### src/rtl/add_accumulator_pkg.sv
// Shared types and helpers for the batch add accumulator.
package add_accumulator_pkg;

  // Collecting operands, or holding a finished batch result.
  typedef enum logic {
    ACC  = 1'b0,
    DONE = 1'b1
  } state_t;

  // Width of a counter that must represent 0..count inclusive.
  function automatic int count_width(input int count);
    return (count < 1) ? 1 : $clog2(count + 1);
  endfunction

endpackage

### src/rtl/add_accumulator_if.sv
// Operand and result handshake bundle for add_accumulator.
//
// Handshake semantics: a transfer happens on a rising edge where valid and
// ready are both 1. The producer holds valid and its payload until that edge.
// The consumer may assert ready independently of valid. Neither side may make
// ready depend combinationally on valid.
interface add_accumulator_if
  import add_accumulator_pkg::*;
#(
  parameter int N     = 4,
  parameter int COUNT = 4
) ();

  localparam int CW = count_width(COUNT);

  logic          in_op_valid;
  logic [N-1:0]  in_data;
  logic          out_op_ready;
  logic          in_clear;
  logic          out_res_valid;
  logic          in_res_ready;
  logic [N-1:0]  out_sum;
  logic          out_carry;
  logic          out_overflow;
  logic [CW-1:0] out_count;

  // Accumulator side.
  modport slave (
    input  in_op_valid, in_data, in_clear, in_res_ready,
    output out_op_ready, out_res_valid, out_sum, out_carry, out_overflow, out_count
  );

  // Environment side: operand producer and result consumer.
  modport master (
    output in_op_valid, in_data, in_clear, in_res_ready,
    input  out_op_ready, out_res_valid, out_sum, out_carry, out_overflow, out_count
  );

endinterface

### src/rtl/add_accumulator_add_core.sv
// N-bit adder producing the wrapped sum, unsigned carry-out and signed overflow.
module add_core #(
  parameter int N = 4
) (
  input  logic [N-1:0] a,
  input  logic [N-1:0] b,
  output logic [N-1:0] s,
  output logic         c,
  output logic         ovf
);

  logic [N:0] wide;

  // Carry is bit N of the widened sum; overflow when equal-signed operands
  // produce a result of the other sign.
  always_comb begin
    wide = {1'b0, a} + {1'b0, b};
    s    = wide[N-1:0];
    c    = wide[N];
    ovf  = (a[N-1] == b[N-1]) && (wide[N-1] != a[N-1]);
  end

endmodule

### src/rtl/add_accumulator.sv
// Batch accumulator: sums COUNT operands, tracking sticky carry and signed
// overflow, then holds the result until it is taken downstream.
module add_accumulator
  import add_accumulator_pkg::*;
#(
  parameter int N     = 4,
  parameter int COUNT = 4
) (
  input  logic   in_clk,
  input  logic   in_rst_n,
  add_accumulator_if.slave bus,
  output state_t dbg_state
);

  localparam int CW = count_width(COUNT);
  localparam logic [CW-1:0] LAST = CW'(COUNT - 1);

  state_t        state;
  logic [N-1:0]  acc;
  logic          carry;
  logic          overflow;
  logic [CW-1:0] count;
  logic          op_ready;
  logic          res_valid;

  logic [N-1:0]  add_s;
  logic          add_c;
  logic          add_ovf;

  add_core #(.N(N)) u_add_core (
    .a   (acc),
    .b   (bus.in_data),
    .s   (add_s),
    .c   (add_c),
    .ovf (add_ovf)
  );

  // FSM, datapath registers and registered handshake outputs. Clear beats
  // both operand acceptance and the result handshake. Ready is held low in
  // reset and rises on the first edge after it, so acceptance is keyed off
  // the registered ready rather than the state alone.
  always_ff @(posedge in_clk or negedge in_rst_n) begin
    if (!in_rst_n) begin
      state     <= ACC;
      acc       <= '0;
      carry     <= 1'b0;
      overflow  <= 1'b0;
      count     <= '0;
      op_ready  <= 1'b0;
      res_valid <= 1'b0;
    end else if (bus.in_clear) begin
      state     <= ACC;
      acc       <= '0;
      carry     <= 1'b0;
      overflow  <= 1'b0;
      count     <= '0;
      op_ready  <= 1'b1;
      res_valid <= 1'b0;
    end else begin
      case (state)
        ACC: begin
          op_ready <= 1'b1;
          if (bus.in_op_valid && op_ready) begin
            acc      <= add_s;
            carry    <= carry | add_c;
            overflow <= overflow | add_ovf;
            count    <= count + 1'b1;
            if (count == LAST) begin
              state     <= DONE;
              op_ready  <= 1'b0;
              res_valid <= 1'b1;
            end
          end
        end
        DONE: begin
          if (bus.in_res_ready) begin
            state     <= ACC;
            acc       <= '0;
            carry     <= 1'b0;
            overflow  <= 1'b0;
            count     <= '0;
            op_ready  <= 1'b1;
            res_valid <= 1'b0;
          end
        end
        default: begin
          state     <= ACC;
          op_ready  <= 1'b1;
          res_valid <= 1'b0;
        end
      endcase
    end
  end

  // All outputs come straight from registers.
  assign bus.out_op_ready  = op_ready;
  assign bus.out_res_valid = res_valid;
  assign bus.out_sum       = acc;
  assign bus.out_carry     = carry;
  assign bus.out_overflow  = overflow;
  assign bus.out_count     = count;
  assign dbg_state         = state;

endmodule

### src/flat_wrapper.sv
// flat-port wrapper written by rule: the top's interface ports become plain ports
module add_accumulator_flat import add_accumulator_pkg::*;
#(
  parameter int N     = 4,
  parameter int COUNT = 4
)
  (in_clk, in_rst_n, dbg_state, bus_in_op_valid, bus_in_data, bus_in_clear, bus_in_res_ready, bus_out_op_ready, bus_out_res_valid, bus_out_sum, bus_out_carry, bus_out_overflow, bus_out_count);
  add_accumulator_if #(.N(N), .COUNT(COUNT)) bus_i ();
  input  logic in_clk;
  input  logic in_rst_n;
  output state_t dbg_state;
  input wire logic [$bits(bus_i.in_op_valid)-1:0] bus_in_op_valid;
  input wire logic [$bits(bus_i.in_data)-1:0] bus_in_data;
  input wire logic [$bits(bus_i.in_clear)-1:0] bus_in_clear;
  input wire logic [$bits(bus_i.in_res_ready)-1:0] bus_in_res_ready;
  output wire logic [$bits(bus_i.out_op_ready)-1:0] bus_out_op_ready;
  output wire logic [$bits(bus_i.out_res_valid)-1:0] bus_out_res_valid;
  output wire logic [$bits(bus_i.out_sum)-1:0] bus_out_sum;
  output wire logic [$bits(bus_i.out_carry)-1:0] bus_out_carry;
  output wire logic [$bits(bus_i.out_overflow)-1:0] bus_out_overflow;
  output wire logic [$bits(bus_i.out_count)-1:0] bus_out_count;
  assign bus_i.in_op_valid = bus_in_op_valid;
  assign bus_i.in_data = bus_in_data;
  assign bus_i.in_clear = bus_in_clear;
  assign bus_i.in_res_ready = bus_in_res_ready;
  assign bus_out_op_ready = bus_i.out_op_ready;
  assign bus_out_res_valid = bus_i.out_res_valid;
  assign bus_out_sum = bus_i.out_sum;
  assign bus_out_carry = bus_i.out_carry;
  assign bus_out_overflow = bus_i.out_overflow;
  assign bus_out_count = bus_i.out_count;
  add_accumulator #(.N(N), .COUNT(COUNT)) u_core (.in_clk(in_clk), .in_rst_n(in_rst_n), .bus(bus_i), .dbg_state(dbg_state));
endmodule
### config.mk
export PLATFORM = asap7
export DESIGN_NAME = add_accumulator_flat
export DESIGN_NICKNAME = d
export VERILOG_FILES = /design/src/rtl/add_accumulator_pkg.sv /design/src/rtl/add_accumulator_if.sv /design/src/rtl/add_accumulator_add_core.sv /design/src/rtl/add_accumulator.sv /design/src/flat_wrapper.sv
export SDC_FILE = /design/constraint.sdc
export NUM_CORES = 1
export LEC_CHECK = 0
export ABC_CLOCK_PERIOD_IN_PS = 180
export BUFFER_PORTS_ARGS = -buffer_cell BUFx3_ASAP7_75t_R
export CAP_MARGIN = 40
export CORE_MARGIN = 0.5
export CORE_UTILIZATION = 45
export CORNER = BC
export DETAILED_ROUTE_END_ITERATION = 8
export PLACE_DENSITY_LB_ADDON = 0.08
export SKIP_CTS_REPAIR_TIMING = 1
export SLEW_MARGIN = 0
export SYNTH_ARGS = -nofsm -noshare
export SYNTH_HDL_FRONTEND = slang
export SYNTH_SLANG_ARGS = --single-unit
### constraint.sdc
# times in ps, capacitances in fF
create_clock -name in_clk -period 180 [get_ports in_clk]
set_clock_uncertainty 20 [all_clocks]
set_input_delay 18 -clock in_clk [delete_from_list [all_inputs] [get_ports in_clk]]
set_output_delay 18 -clock in_clk [all_outputs]
set_load 1 [all_outputs]
Word-level counts from Yosys, hierarchy flattened --
Index checks and enable logic that the tools add are counted.
Word-level totals: bits in registers 12, latch bits 0, RAM bits 0, ROM bits 0, input bits 9, word-level logic and storage cells 51, memories kept 0
Cells by class: add/subtract/negate cells 2, multipliers 0, divide/modulo/power cells 0, magnitude comparators 0, eq/ne operators 6, shifts and indexed selects 0, multiplexer cells 29, bitwise logic cells 3, reduce and logical (&&, ||, !) cells 4
Operators by type and width (number):
- 2-to-1 mux 1 bit | 16
- 2-to-1 mux 4 bit | 3
- case mux 1 bit (2 select lines) | 5
- 2-to-1 mux 3 bit | 3
- case mux 4 bit (2 select lines) | 1
- inequality test 3 x 2 -> 1 bit, second input constant | 2
- case mux 3 bit (2 select lines) | 1
- adder 4 x 4 -> 5 bit | 1
- adder 3 x 1 -> 3 bit, second input constant | 1
- == test 3 x 2 -> 1 bit, second input constant | 1
- inequality test 3 bit, second input constant | 1
- AND reduction 3 bit | 1
- logical AND 1 bit | 2
- bitwise OR 1 bit | 2
- AND reduction 2 bit | 1
- == test 1 bit | 1
- inequality test 1 bit | 1
- NOT 1 bit | 1

Longest topological paths before layout --
Gate-level depths: netlist of run 1.
depth after elaboration 7, mapped depth 6, gate-level depth less buffers 5

Hierarchy --
Synthesis of run 1 repeated with hierarchy kept, for this count alone.
Unflattened totals: cell total of the unflattened synthesis 74, area, all modules 10.439 um2
Modules (own cells, without submodules):
- add_accumulator | times used 1, cells an instance 53, area an instance 7.990 um2, seq. area each 4.549 um2
- add_core | times used 1, cells an instance 21, area an instance 2.449 um2, seq. area each 0.000 um2

Worst setup path before layout of run 1 --
No wires, ideal clock.
path type register to register, start point reg u_core.acc[1] (netlist: u_core.bus.out_sum[1]), end point reg u_core.overflow (netlist: u_core.bus.out_overflow), data arrival time 145.2 ps, required time 144.7 ps, setup slack -0.6 ps, cell stages (with the launch flop) 5, period minus slack after synthesis 180.6 ps, path through DFFASRHQNx1 -> OA211x2 -> OR5x1 -> OA21x2 -> OAI22x1
Between the ends: word-level cells in the longest chain between the ends 7
Ends and longest elaborated chain:
- start, declared | RTL line add_accumulator.sv:19 | logic [N-1:0] acc;
- start signal, assigned | RTL line add_accumulator.sv:64 | acc <= add_s;
- adder 4 x 4 -> 5 bit | RTL line add_accumulator_add_core.sv:17 | wide = {1'b0, a} + {1'b0, b};
- inequality test 1 bit | RTL line add_accumulator_add_core.sv:20 | ovf = (a[N-1] == b[N-1]) && (wide[N-1] != a[N-1]);
- logical AND 1 bit | RTL line add_accumulator_add_core.sv:20
- bitwise OR 1 bit | RTL line add_accumulator.sv:66 | overflow <= overflow | add_ovf;
- 2-to-1 mux 1 bit | RTL line add_accumulator.sv:63 | if (bus.in_op_valid && op_ready) begin
- case mux 1 bit (2 select lines) | RTL line add_accumulator.sv:60 | case (state)
- 2-to-1 mux 1 bit | RTL line add_accumulator.sv:51 | end else if (bus.in_clear) begin
- end signal, assigned | RTL line add_accumulator.sv:66
- end, declared | RTL line add_accumulator.sv:21 | logic overflow;
Every way passes these cells. The select of a mux whose other input is x is not followed. A chain may end at the register's enable or synchronous reset.

Worst setup path in the final report of run 1 --
start point reg u_core.acc[2] (netlist: u_core.bus.out_sum[2]), end point reg u_core.overflow (netlist: u_core.bus.out_overflow)
The elaborated chain is that of the path after synthesis.

==> flow_metrics.py, run 1 <==
metrics = {
    "status": {
        "status": "finished, final reports clean",
    },
    "placed_design": {
        "pre_cts_ws_ps": 6.369,
        "dpl.hpwl_um": 161.5,
        "gp_congestion": 0.4932,
        "io_buffers": 20,
        "placed_area_um2": 15.48,
    },
    "pwr": {
        "p_leak_nw": 8.732,
        "powerDensity_nw_per_um2": 19250,
        "seq_power_share": 0.312,
        "p_sw_mw": 0.1138,
        "p_int_mw": 0.1983,
        "swShare": 0.3647,
        "power_frac_comb": 0.515,
        "ir_drop_v": 0.006913,
        "p_clk_frac": 0.172,
    },
    "critical_path": {
        "cp_cell_sequence": "BUFx6f -> OA222x2 -> OR5x1 -> OA21x2 -> OAI22x1",
        "r2r_setup_slack_ps": 3,
        "worst_ep_required_time_ps": 176,
        "startpoint_type": "flip-flop",
        "path_buf_inv": 1,
        "cpMaxStageDelayCell": "DFFASRHQNx1",
        "critPathCaptureType": "flip-flop",
        "max_stage_delay_ps": 43,
        "crit_fanout": 7,
        "critPathTopFamily": "compound AO/OA/AOI/OAI gates",
        "worst-setup-path-type": "reg -> reg",
        "crit_arrival_ps": 173,
    },
    "cts": {
        "cts-root-buf": "BUFx2",
        "insertion_delay_ps": 30,
        "clockBufferDepth": 2,
        "htree_num_levels": 1,
        "cts_tree": "built",
        "clk_pin_slew_ps": 16,
        "cts_buffers": 3,
        "clock-sinks": 12,
    },
    "yosys": {
        "async_flop_share": 1.000,
        "avgSynthCellArea_um2": 0.1463,
        "yosysSeqAreaShare": 0.3791,
        "yosys_warnings": 1,
        "synth.distinct_cells": 35,
        "ys_seq_elements": 12,
        "synthCells": 82,
        "synth_area_um2": 12.00,
        "synth_flop_cell": "DFFASRHQNx1",
    },
    "finish": {
        "fillers": 137,
        "nNetsFinal": 137,
        "finalInstanceArea_um2": 16.21,
        "ff_latch_area_um2": 4.549,
        "drive_gt1_frac": 0.5476,
        "multi_input_area_um2": 6.197,
        "area_delta_synth_final_pct": 35.12,
        "diodes": 0,
    },
    "detailed_routing": {
        "num_vias": 866,
        "detail_route.vias_per_cell": 5.346,
        "drt-total-wl_um": 198,
        "drc_errors": 0,
        "drt_iter0_drc": 11,
        "wl_per_cell_um": 1.222,
        "dr.pass1.iters": 2,
        "ant_nets": 0,
    },
    "floorplanning": {
        "die_width_um": 6.163,
        "rows": 18,
        "die-height_um": 6.163,
        "coreArea_um2": 24.67,
        "initial_utilization": 0.4864,
        "dieArea_um2": 37.98,
        "ioPinCount": 21,
    },
    "sta": {
        "min_period_over_period": 0.9828,
        "slew-limit-headroom": 0.8787,
        "min_period_ps": 176.9,
        "maxSlewViolCount": 0,
        "setup_slack_ps": 3.103,
        "worst-slew-pin-transition_ps": 38.81,
        "setup_tns_ps": 0,
        "finalHoldViolations": 0,
        "max_clock_freq_ghz": 5.653,
        "setup_viol": 0,
        "rsz0062_at_grt": "false",
    },
    "global_route": {
        "grt_util_m3": 0.1468,
        "grt_max_degree": 13,
        "grt_overflow": 0,
        "grt-busiest-layer": "M2",
        "grt_pass1_wl_um": 325,
        "grt_usage": 0.07290,
        "use_m4": 0.03195,
        "grt_use_m2": 0.1532,
        "grt_pass1_vias": 840,
    },
    "worst_hold_path": {
        "holdCritPathClass": "in -> reg",
    },
    "flow_run": {
        "cap_violations": 0,
    },
}
[through the flow]
step / power, mW / utilization / hold slack, ps / std cells
after floorplan: 0.2154 / - / -18.90 / 93
after global placement: 0.2566 / 0.6277 / 2.308 / 152
after detailed placement: 0.2574 / 0.6277 / 2.401 / 152
after CTS: 0.3116 / 0.6365 / -37.21 / 155
after global routing: 0.3242 / 0.6572 / 0.7304 / 162
final: 0.3121 / 0.6572 / 0.6307 / 162
[cell usage in the layout, fill, tap and decap left out, types with 2 or more instances in the layout]
master | Yosys | routed
NAND2x1 | 5 | 5
MAJx2 | 2 | 2
DFFASRHQNx1 | 12 | 12
TIEHIx1 | 1 | 12
OA211x2 | 2 | 2
BUFx2 | 0 | 10
OA31x2 | 2 | 2
XNOR2x2 | 3 | 3
OAI21x1 | 2 | 2
OAI22x1 | 3 | 3
INVx1 | 10 | 10
BUFx3 | 0 | 24
INVx2 | 5 | 5
AO21x1 | 3 | 3
NOR2x1 | 4 | 4
OA21x2 | 4 | 4
AND2x2 | 3 | 3
[area by class of cell]
| cell class | instances | share of cell area |
|---|---|---|
| inverters | 17 | 0.05665 |
| multi-input cells | 50 | 0.3822 |
| clock buffers | 3 | 0.01349 |
| repair buffers | 32 | 0.1700 |
| flip-flops and latches | 12 | 0.2806 |
| well taps | 36 | 0.06475 |
| tie cells | 12 | 0.03237 |
[worst register-to-register path, stage by stage (launching register included)]
cell	delay, ps
DFFASRHQNx1	43
BUFx6f	19
OA222x2	24
OR5x1	32
OA21x2	14
OAI22x1	10
[power by group through the flow]
stage          registers (mW)  clock network (mW)  logic (mW)
5_1_grt                0.0986              0.0586       0.167
3_3_place_gp           0.0993                   0       0.157
6_report               0.0975              0.0538       0.161
3_5_place_dp           0.0994                   0       0.158
2_1_floorplan           0.101                   0       0.114
4_1_cts                0.0975              0.0557       0.158
[cell families (layout without fill, tap and decap cells)]
kind of cell,after synthesis,in the layout,synth area share
flip-flops,12,12,0.3791
AND/OR/NAND/NOR,23,23,0.2017
buffers and inverters,19,52,0.1009
other,1,12,0.003645
AO/OA/AOI/OAI,20,20,0.2248
XOR/XNOR,5,5,0.06804
adder cells (fa/ha/maj),2,2,0.02187
[layer usage]
metal	part of all wire	up-vias	wire, um
M1	-	349	-
M2	0.38	460	76
M3	0.51	40	101
M4	0.071	17	14
M5	0.025	0	5
M6	0	0	0
M7	0	-	0
[cells in the mapped netlist, types with 2 or more instances]
cell type	instances	share of area
INVx2	5	0.024
OAI21x1	2	0.019
BUFx6f	2	0.024
DFFASRHQNx1	12	0.38
XNOR2x2	3	0.040
NAND2x1	5	0.036
OA31x2	2	0.036
AND2x2	3	0.022
MAJx2	2	0.022
OA211x2	2	0.019
OAI22x1	3	0.036
INVx1	10	0.036
OA21x2	4	0.034
AO21x1	3	0.022
NOR2x1	4	0.029
[path summary, 6_finish.rpt]
kind	startpoint	endpoint	cells after the start
setup / recovery	u_core.bus.out_sum[2]	u_core.bus.out_overflow	5
hold / removal	bus_in_clear	u_core.dbg_state	4
setup reg to reg	u_core.bus.out_sum[2]	u_core.bus.out_overflow	5
hold reg to reg	u_core.bus.out_overflow	u_core.bus.out_overflow	1
max in group asynchronous	in_rst_n	u_core.bus.out_overflow	4
min in group asynchronous	in_rst_n	u_core.bus.out_sum[1]	4
[state kept, by name, summed over array words and instances (netlist names)]
name	count
u_core.bus.out_carry	1
u_core.bus.out_count	3
u_core.bus.out_op_ready	1
u_core.bus.out_overflow	1
u_core.bus.out_res_valid	1
u_core.bus.out_sum	4
u_core.dbg_state	1
(Power assumes the default switching activity.)
==> run 2: changes to the inputs <==
Settings changed: RECOVER_POWER from default to 100.
==> run 2 against run 1 <==
Design area shrank 1.3%. First-iteration DRC count shrank 36%. Critical path depth is the same. Non-clock buffer count is the same. Sequential share of layout area grew 0.38 points. Power shrank 0.80%. Clock power grew 0.7%. Maximum frequency is essentially flat. Clock-buffer cell count is the same. Sequential cell count is the same. Die area is the same. Global-route usage is the same.
==> flow_metrics.py, run 2 (synthesized netlist as in run 1, its figures left out) <==
metrics = {
    "status": {
        "status": "finished, final reports clean",
    },
    "detailed_routing": {
        "drt-total-wl_um": 198,
        "drt_iter0_drc": 7,
        "wl_per_cell_um": 1.222,
        "drc_errors": 0,
        "ant_nets": 0,
        "num_vias": 871,
        "dr.pass1.iters": 2,
        "detail_route.vias_per_cell": 5.377,
    },
    "cts": {
        "cts_buffers": 3,
        "clock-sinks": 12,
        "clk_pin_slew_ps": 16,
        "cts_tree": "built",
        "insertion_delay_ps": 30,
        "htree_num_levels": 1,
        "cts-root-buf": "BUFx2",
        "clockBufferDepth": 2,
    },
    "global_route": {
        "grt_pass1_vias": 840,
        "grt_usage": 0.07290,
        "grt_pass1_wl_um": 325,
        "grt_overflow": 0,
        "grt_max_degree": 13,
    },
    "finish": {
        "final_core_util": 0.6483,
        "diodes": 0,
        "largest_reg_flops": 4,
        "nNetsFinal": 137,
        "area_delta_synth_final_pct": 33.30,
        "layout_common_cells": "BUFx2 (18), BUFx3 (16), INVx1 (13), DFFASRHQNx1 (12), TIEHIx1 (12)",
        "fillers": 141,
        "drive_gt1_frac": 0.5159,
        "multi_input_area_um2": 6.138,
        "final_cells": 162,
        "layout_commonest_cell": "BUFx2",
        "ff_latch_area_um2": 4.549,
    },
    "critical_path": {
        "path_buf_inv": 1,
        "worst-setup-path-type": "reg -> reg",
        "critPathTopFamily": "compound AO/OA/AOI/OAI gates",
        "cpMaxStageDelayCell": "DFFASRHQNx1",
        "crit_arrival_ps": 173,
        "worst_ep_required_time_ps": 176,
        "crit_fanout": 7,
        "startpoint_type": "flip-flop",
        "max_stage_delay_ps": 43,
        "critPathCaptureType": "flip-flop",
        "cp_cell_sequence": "BUFx6f -> OA222x2 -> OR5x1 -> OA21x2 -> OAI22x1",
    },
    "placed_design": {
        "dpl.hpwl_um": 161.5,
        "gp_congestion": 0.4932,
        "dp.cells": 152,
        "io_buffers": 20,
    },
    "sta": {
        "max_clock_freq_ghz": 5.648,
        "min_period_over_period": 0.9836,
        "setup_tns_ps": 0,
        "slew-limit-headroom": 0.8787,
        "maxSlewViolCount": 0,
        "setup_viol": 0,
        "worst-slew-pin-transition_ps": 38.81,
        "finalHoldViolations": 0,
        "min_period_ps": 177.1,
        "hold_slack_ps": 0.6229,
        "rsz0062_at_grt": "false",
    },
    "floorplanning": {
        "rows": 18,
        "ioPinCount": 21,
        "die-height_um": 6.163,
        "coreArea_um2": 24.67,
        "die_width_um": 6.163,
        "initial_utilization": 0.4864,
        "dieArea_um2": 37.98,
    },
    "pwr": {
        "power_frac_comb": 0.511,
        "power.total_mw": 0.3096,
        "seq_power_share": 0.313,
        "powerDensity_nw_per_um2": 19360,
        "p_int_mw": 0.1964,
        "p_leak_nw": 8.349,
        "ir_drop_v": 0.006965,
        "p_sw_mw": 0.1132,
        "p_clk_frac": 0.175,
        "swShare": 0.3656,
    },
    "worst_hold_path": {
        "holdCritPathClass": "in -> reg",
    },
    "flow_run": {
        "cap_violations": 0,
    },
}
[run 2: area by class of cell]
class,instances,area share
Timing Repair Buffer,32,0.1650
Tap cell,36,0.06563
Sequential cell,12,0.2844
Inverter,17,0.05469
Tie cell,12,0.03282
Multi-Input combinational cell,50,0.3838
Clock buffer,3,0.01367
[run 2: worst paths after layout]
kind | from | end | slack, ps | depth (start not counted)
worst max register to register | u_core.bus.out_sum[2] | u_core.bus.out_overflow | 3 | 5
min in group asynchronous | in_rst_n | u_core.bus.out_sum[1] | 2 | 4
max in group asynchronous | in_rst_n | u_core.bus.out_overflow | 126 | 4
worst min-delay path | bus_in_clear | u_core.dbg_state | 0.6 | 4
worst max-delay path | u_core.bus.out_sum[2] | u_core.bus.out_overflow | 3 | 5
worst min register to register | u_core.bus.out_overflow | u_core.bus.out_overflow | 19 | 1
[run 2: power by group through the flow]
stage          sequential (mW)  clock, mW  combinational (mW)
2_1_floorplan            0.101          0               0.114
3_3_place_gp            0.0993          0               0.157
3_5_place_dp            0.0994          0               0.158
4_1_cts                 0.0975     0.0557               0.158
5_1_grt                 0.0981     0.0586               0.165
6_report                0.0970     0.0542               0.158
[run 2: worst register-to-register path, stage delays in order (launching register included)]
cell         delay, ps
DFFASRHQNx1         43
BUFx6f              19
OA222x2             24
OR5x1               32
OA21x2              14
OAI22x1             10
[run 2: metrics by stage]
stage          instance area (um2)  worst slack [ps]
6_report                     15.99             2.946
3_3_place_gp                 15.48             7.324
3_5_place_dp                 15.48             6.369
2_1_floorplan                12.48             1.274
4_1_cts                      15.70             3.470
5_1_grt                      15.99            0.3176
[run 2: routing by layer]
layer | track usage | routed length [um]
M7 | 0 | 0
M3 | 0.1468 | 101
M2 | 0.1532 | 75
M6 | 0 | 0
M4 | 0.03195 | 15
M5 | 0.02683 | 5
==> run 3: changes to the inputs <==
Settings changed: ABC_CLOCK_PERIOD_IN_PS 180 to 200.
Clock period 180 ps to 200 ps, I/O delays scaled along.
==> run 3 against run 2 <==
Global-route usage decreased by 0.49 points. Clock power decreased by 12%. Die area unchanged. Clock-buffer cell count unchanged. First-iteration DRC count decreased by 57%. Combinational power decreased by 21%. Register-to-register slack improved by 5 ps. Maximum frequency decreased by 8.0%. Via count decreased by 2.8%. Sequential power decreased by 3.9%.
==> flow_metrics.py, run 3 (synthesized netlist as in run 1, its figures left out) <==
metrics = {
    "critical_path": {
        "r2r_setup_slack_ps": 7,
        "worst-setup-path-type": "reg -> reg",
        "critPathCaptureType": "flip-flop",
        "cpMaxStageDelayCell": "DFFASRHQNx1",
        "rr_startpoint": "u_core.bus.out_sum[2]",
        "startpoint_type": "flip-flop",
        "critPathTopFamily": "flip-flops",
        "ff2ff_path_depth": 4,
        "rr_endpoint": "u_core.bus.out_overflow",
        "cp_cell_sequence": "OA211x2 -> OR5x1 -> OA21x2 -> OAI22x1",
        "max_stage_delay_ps": 64,
        "worst_ep_required_time_ps": 195,
        "crit_fanout": 6,
        "crit_arrival_ps": 188,
        "path_buf_inv": 0,
    },
    "pwr": {
        "power_frac_comb": 0.471,
        "swShare": 0.3666,
        "p_leak_nw": 7.827,
        "seq_power_share": 0.350,
        "p_clk_frac": 0.179,
        "p_sw_mw": 0.09754,
        "p_int_mw": 0.1685,
        "ir_drop_v": 0.006937,
        "powerDensity_nw_per_um2": 17130,
    },
    "finish": {
        "layout_commonest_cell": "BUFx2",
        "layout_common_cells": "BUFx2 (19), INVx1 (14), BUFx3 (13), DFFASRHQNx1 (12), TIEHIx1 (12)",
        "drive_gt1_frac": 0.4878,
        "largest_reg_flops": 4,
        "fillers": 150,
        "diodes": 0,
        "nNetsFinal": 134,
        "area_delta_synth_final_pct": 29.41,
    },
    "flow_run": {
        "cap_violations": 0,
    },
    "status": {
        "status": "finished, final reports clean",
    },
    "placed_design": {
        "io_buffers": 20,
        "gp_congestion": 0.4979,
        "dpl.hpwl_um": 152,
    },
    "global_route": {
        "grt_max_degree": 13,
        "grt_pass1_vias": 775,
        "grt_pass1_wl_um": 308,
        "grt_overflow": 0,
        "grt_usage": 0.06797,
    },
    "sta": {
        "worst-slew-pin-transition_ps": 57.34,
        "max_clock_freq_ghz": 5.194,
        "rsz0062_at_grt": "false",
        "setup_tns_ps": 0,
        "finalHoldViolations": 0,
        "min_period_ps": 192.5,
        "setup_viol": 0,
        "slew-limit-headroom": 0.8208,
        "maxSlewViolCount": 0,
        "min_period_over_period": 0.9627,
        "hold_slack_ps": 5.117,
    },
    "detailed_routing": {
        "detail_route.vias_per_cell": 5.327,
        "ant_nets": 0,
        "wl_m4_um": 11,
        "wl_per_cell_um": 1.176,
        "drt-total-wl_um": 187,
        "route.m3.wl_um": 93,
        "drc_errors": 0,
        "num_vias": 847,
        "wl_m2_um": 73,
        "dr.pass1.iters": 2,
        "drt_iter0_drc": 3,
    },
    "cts": {
        "cts_tree": "built",
        "cts-root-buf": "BUFx2",
        "htree_num_levels": 1,
        "clockBufferDepth": 2,
        "clk_pin_slew_ps": 15,
        "clock-sinks": 12,
        "cts_buffers": 3,
        "insertion_delay_ps": 29,
    },
    "floorplanning": {
        "ioPinCount": 21,
        "die_width_um": 6.163,
        "dieArea_um2": 37.98,
        "coreArea_um2": 24.67,
        "rows": 18,
        "die-height_um": 6.163,
        "initial_utilization": 0.4864,
    },
    "worst_hold_path": {
        "holdCritPathClass": "in -> async",
    },
}
[run 3: cell count changes in the layout (fill, tap and decap cells not counted), sizes merged]
| cell | change |
|---|---|
| BUF | -3 |
[run 3: worst min-delay path: stages]
cell and delay, ps:
BUFx2 10, BUFx2 11, BUFx2 11, BUFx2 24
[run 3: stage by stage]
step	instance area [um2]	total power [mW]	setup slack [ps]	cells	util
after global placement	15.16	0.2224	13.43	149	0.6147
final	15.53	0.2661	7.452	159	0.6294
after floorplan	12.48	0.1938	19.41	93	-
after detailed placement	15.16	0.2233	11.30	149	0.6147
after global routing	15.53	0.2753	4.343	159	0.6294
after CTS	15.38	0.2696	7.992	152	0.6235
[run 3: layout make-up]
| cell class | count | area (um2) | area share |
|---|---|---|---|
| Tie cell | 12 | 0.5249 | 0.03380 |
| Sequential cell | 12 | 4.549 | 0.2930 |
| Inverter | 17 | 0.8602 | 0.05540 |
| Multi-Input combinational cell | 50 | 6.022 | 0.3878 |
| Tap cell | 36 | 1.050 | 0.06761 |
| Timing Repair Buffer | 29 | 2.304 | 0.1484 |
| Clock buffer | 3 | 0.2187 | 0.01408 |
[run 3: power by group through the flow]
stage                     sequential [mW]  clock, mW  combinational [mW]
after global routing               0.0944     0.0505               0.130
after CTS                          0.0947     0.0479               0.127
after detailed placement           0.0963          0               0.127
final                              0.0932     0.0476               0.125
after global placement             0.0960          0               0.126
after floorplan                    0.0911          0               0.103
[run 3: worst max-delay path by stage]
stage / slack (ps) / start / end / cells after the start
floorplan: 19 / u_core.bus.out_sum[1] / u_core.bus.out_overflow / 4
global placement: 13 / u_core.bus.out_sum[2] / u_core.bus.out_overflow / 4
detailed placement: 11 / u_core.bus.out_sum[2] / u_core.bus.out_overflow / 4
CTS: 8 / u_core.bus.out_sum[2] / u_core.bus.out_overflow / 4
global route: 4 / u_core.bus.out_op_ready / u_core.dbg_state / 5
finish: 7 / u_core.bus.out_sum[2] / u_core.bus.out_overflow / 4
[run 3: routing by layer]
| metal | up-vias | share of wire | GRT usage |
|---|---|---|---|
| M2 | 453 | 0.39 | 0.1519 |
| M5 | 0 | 0.043 | 0.02805 |
| M1 | 344 | - | - |
| M7 | - | 0 | 0 |
| M6 | 0 | 0 | 0 |
| M3 | 36 | 0.50 | 0.1244 |
| M4 | 14 | 0.059 | 0.03432 |
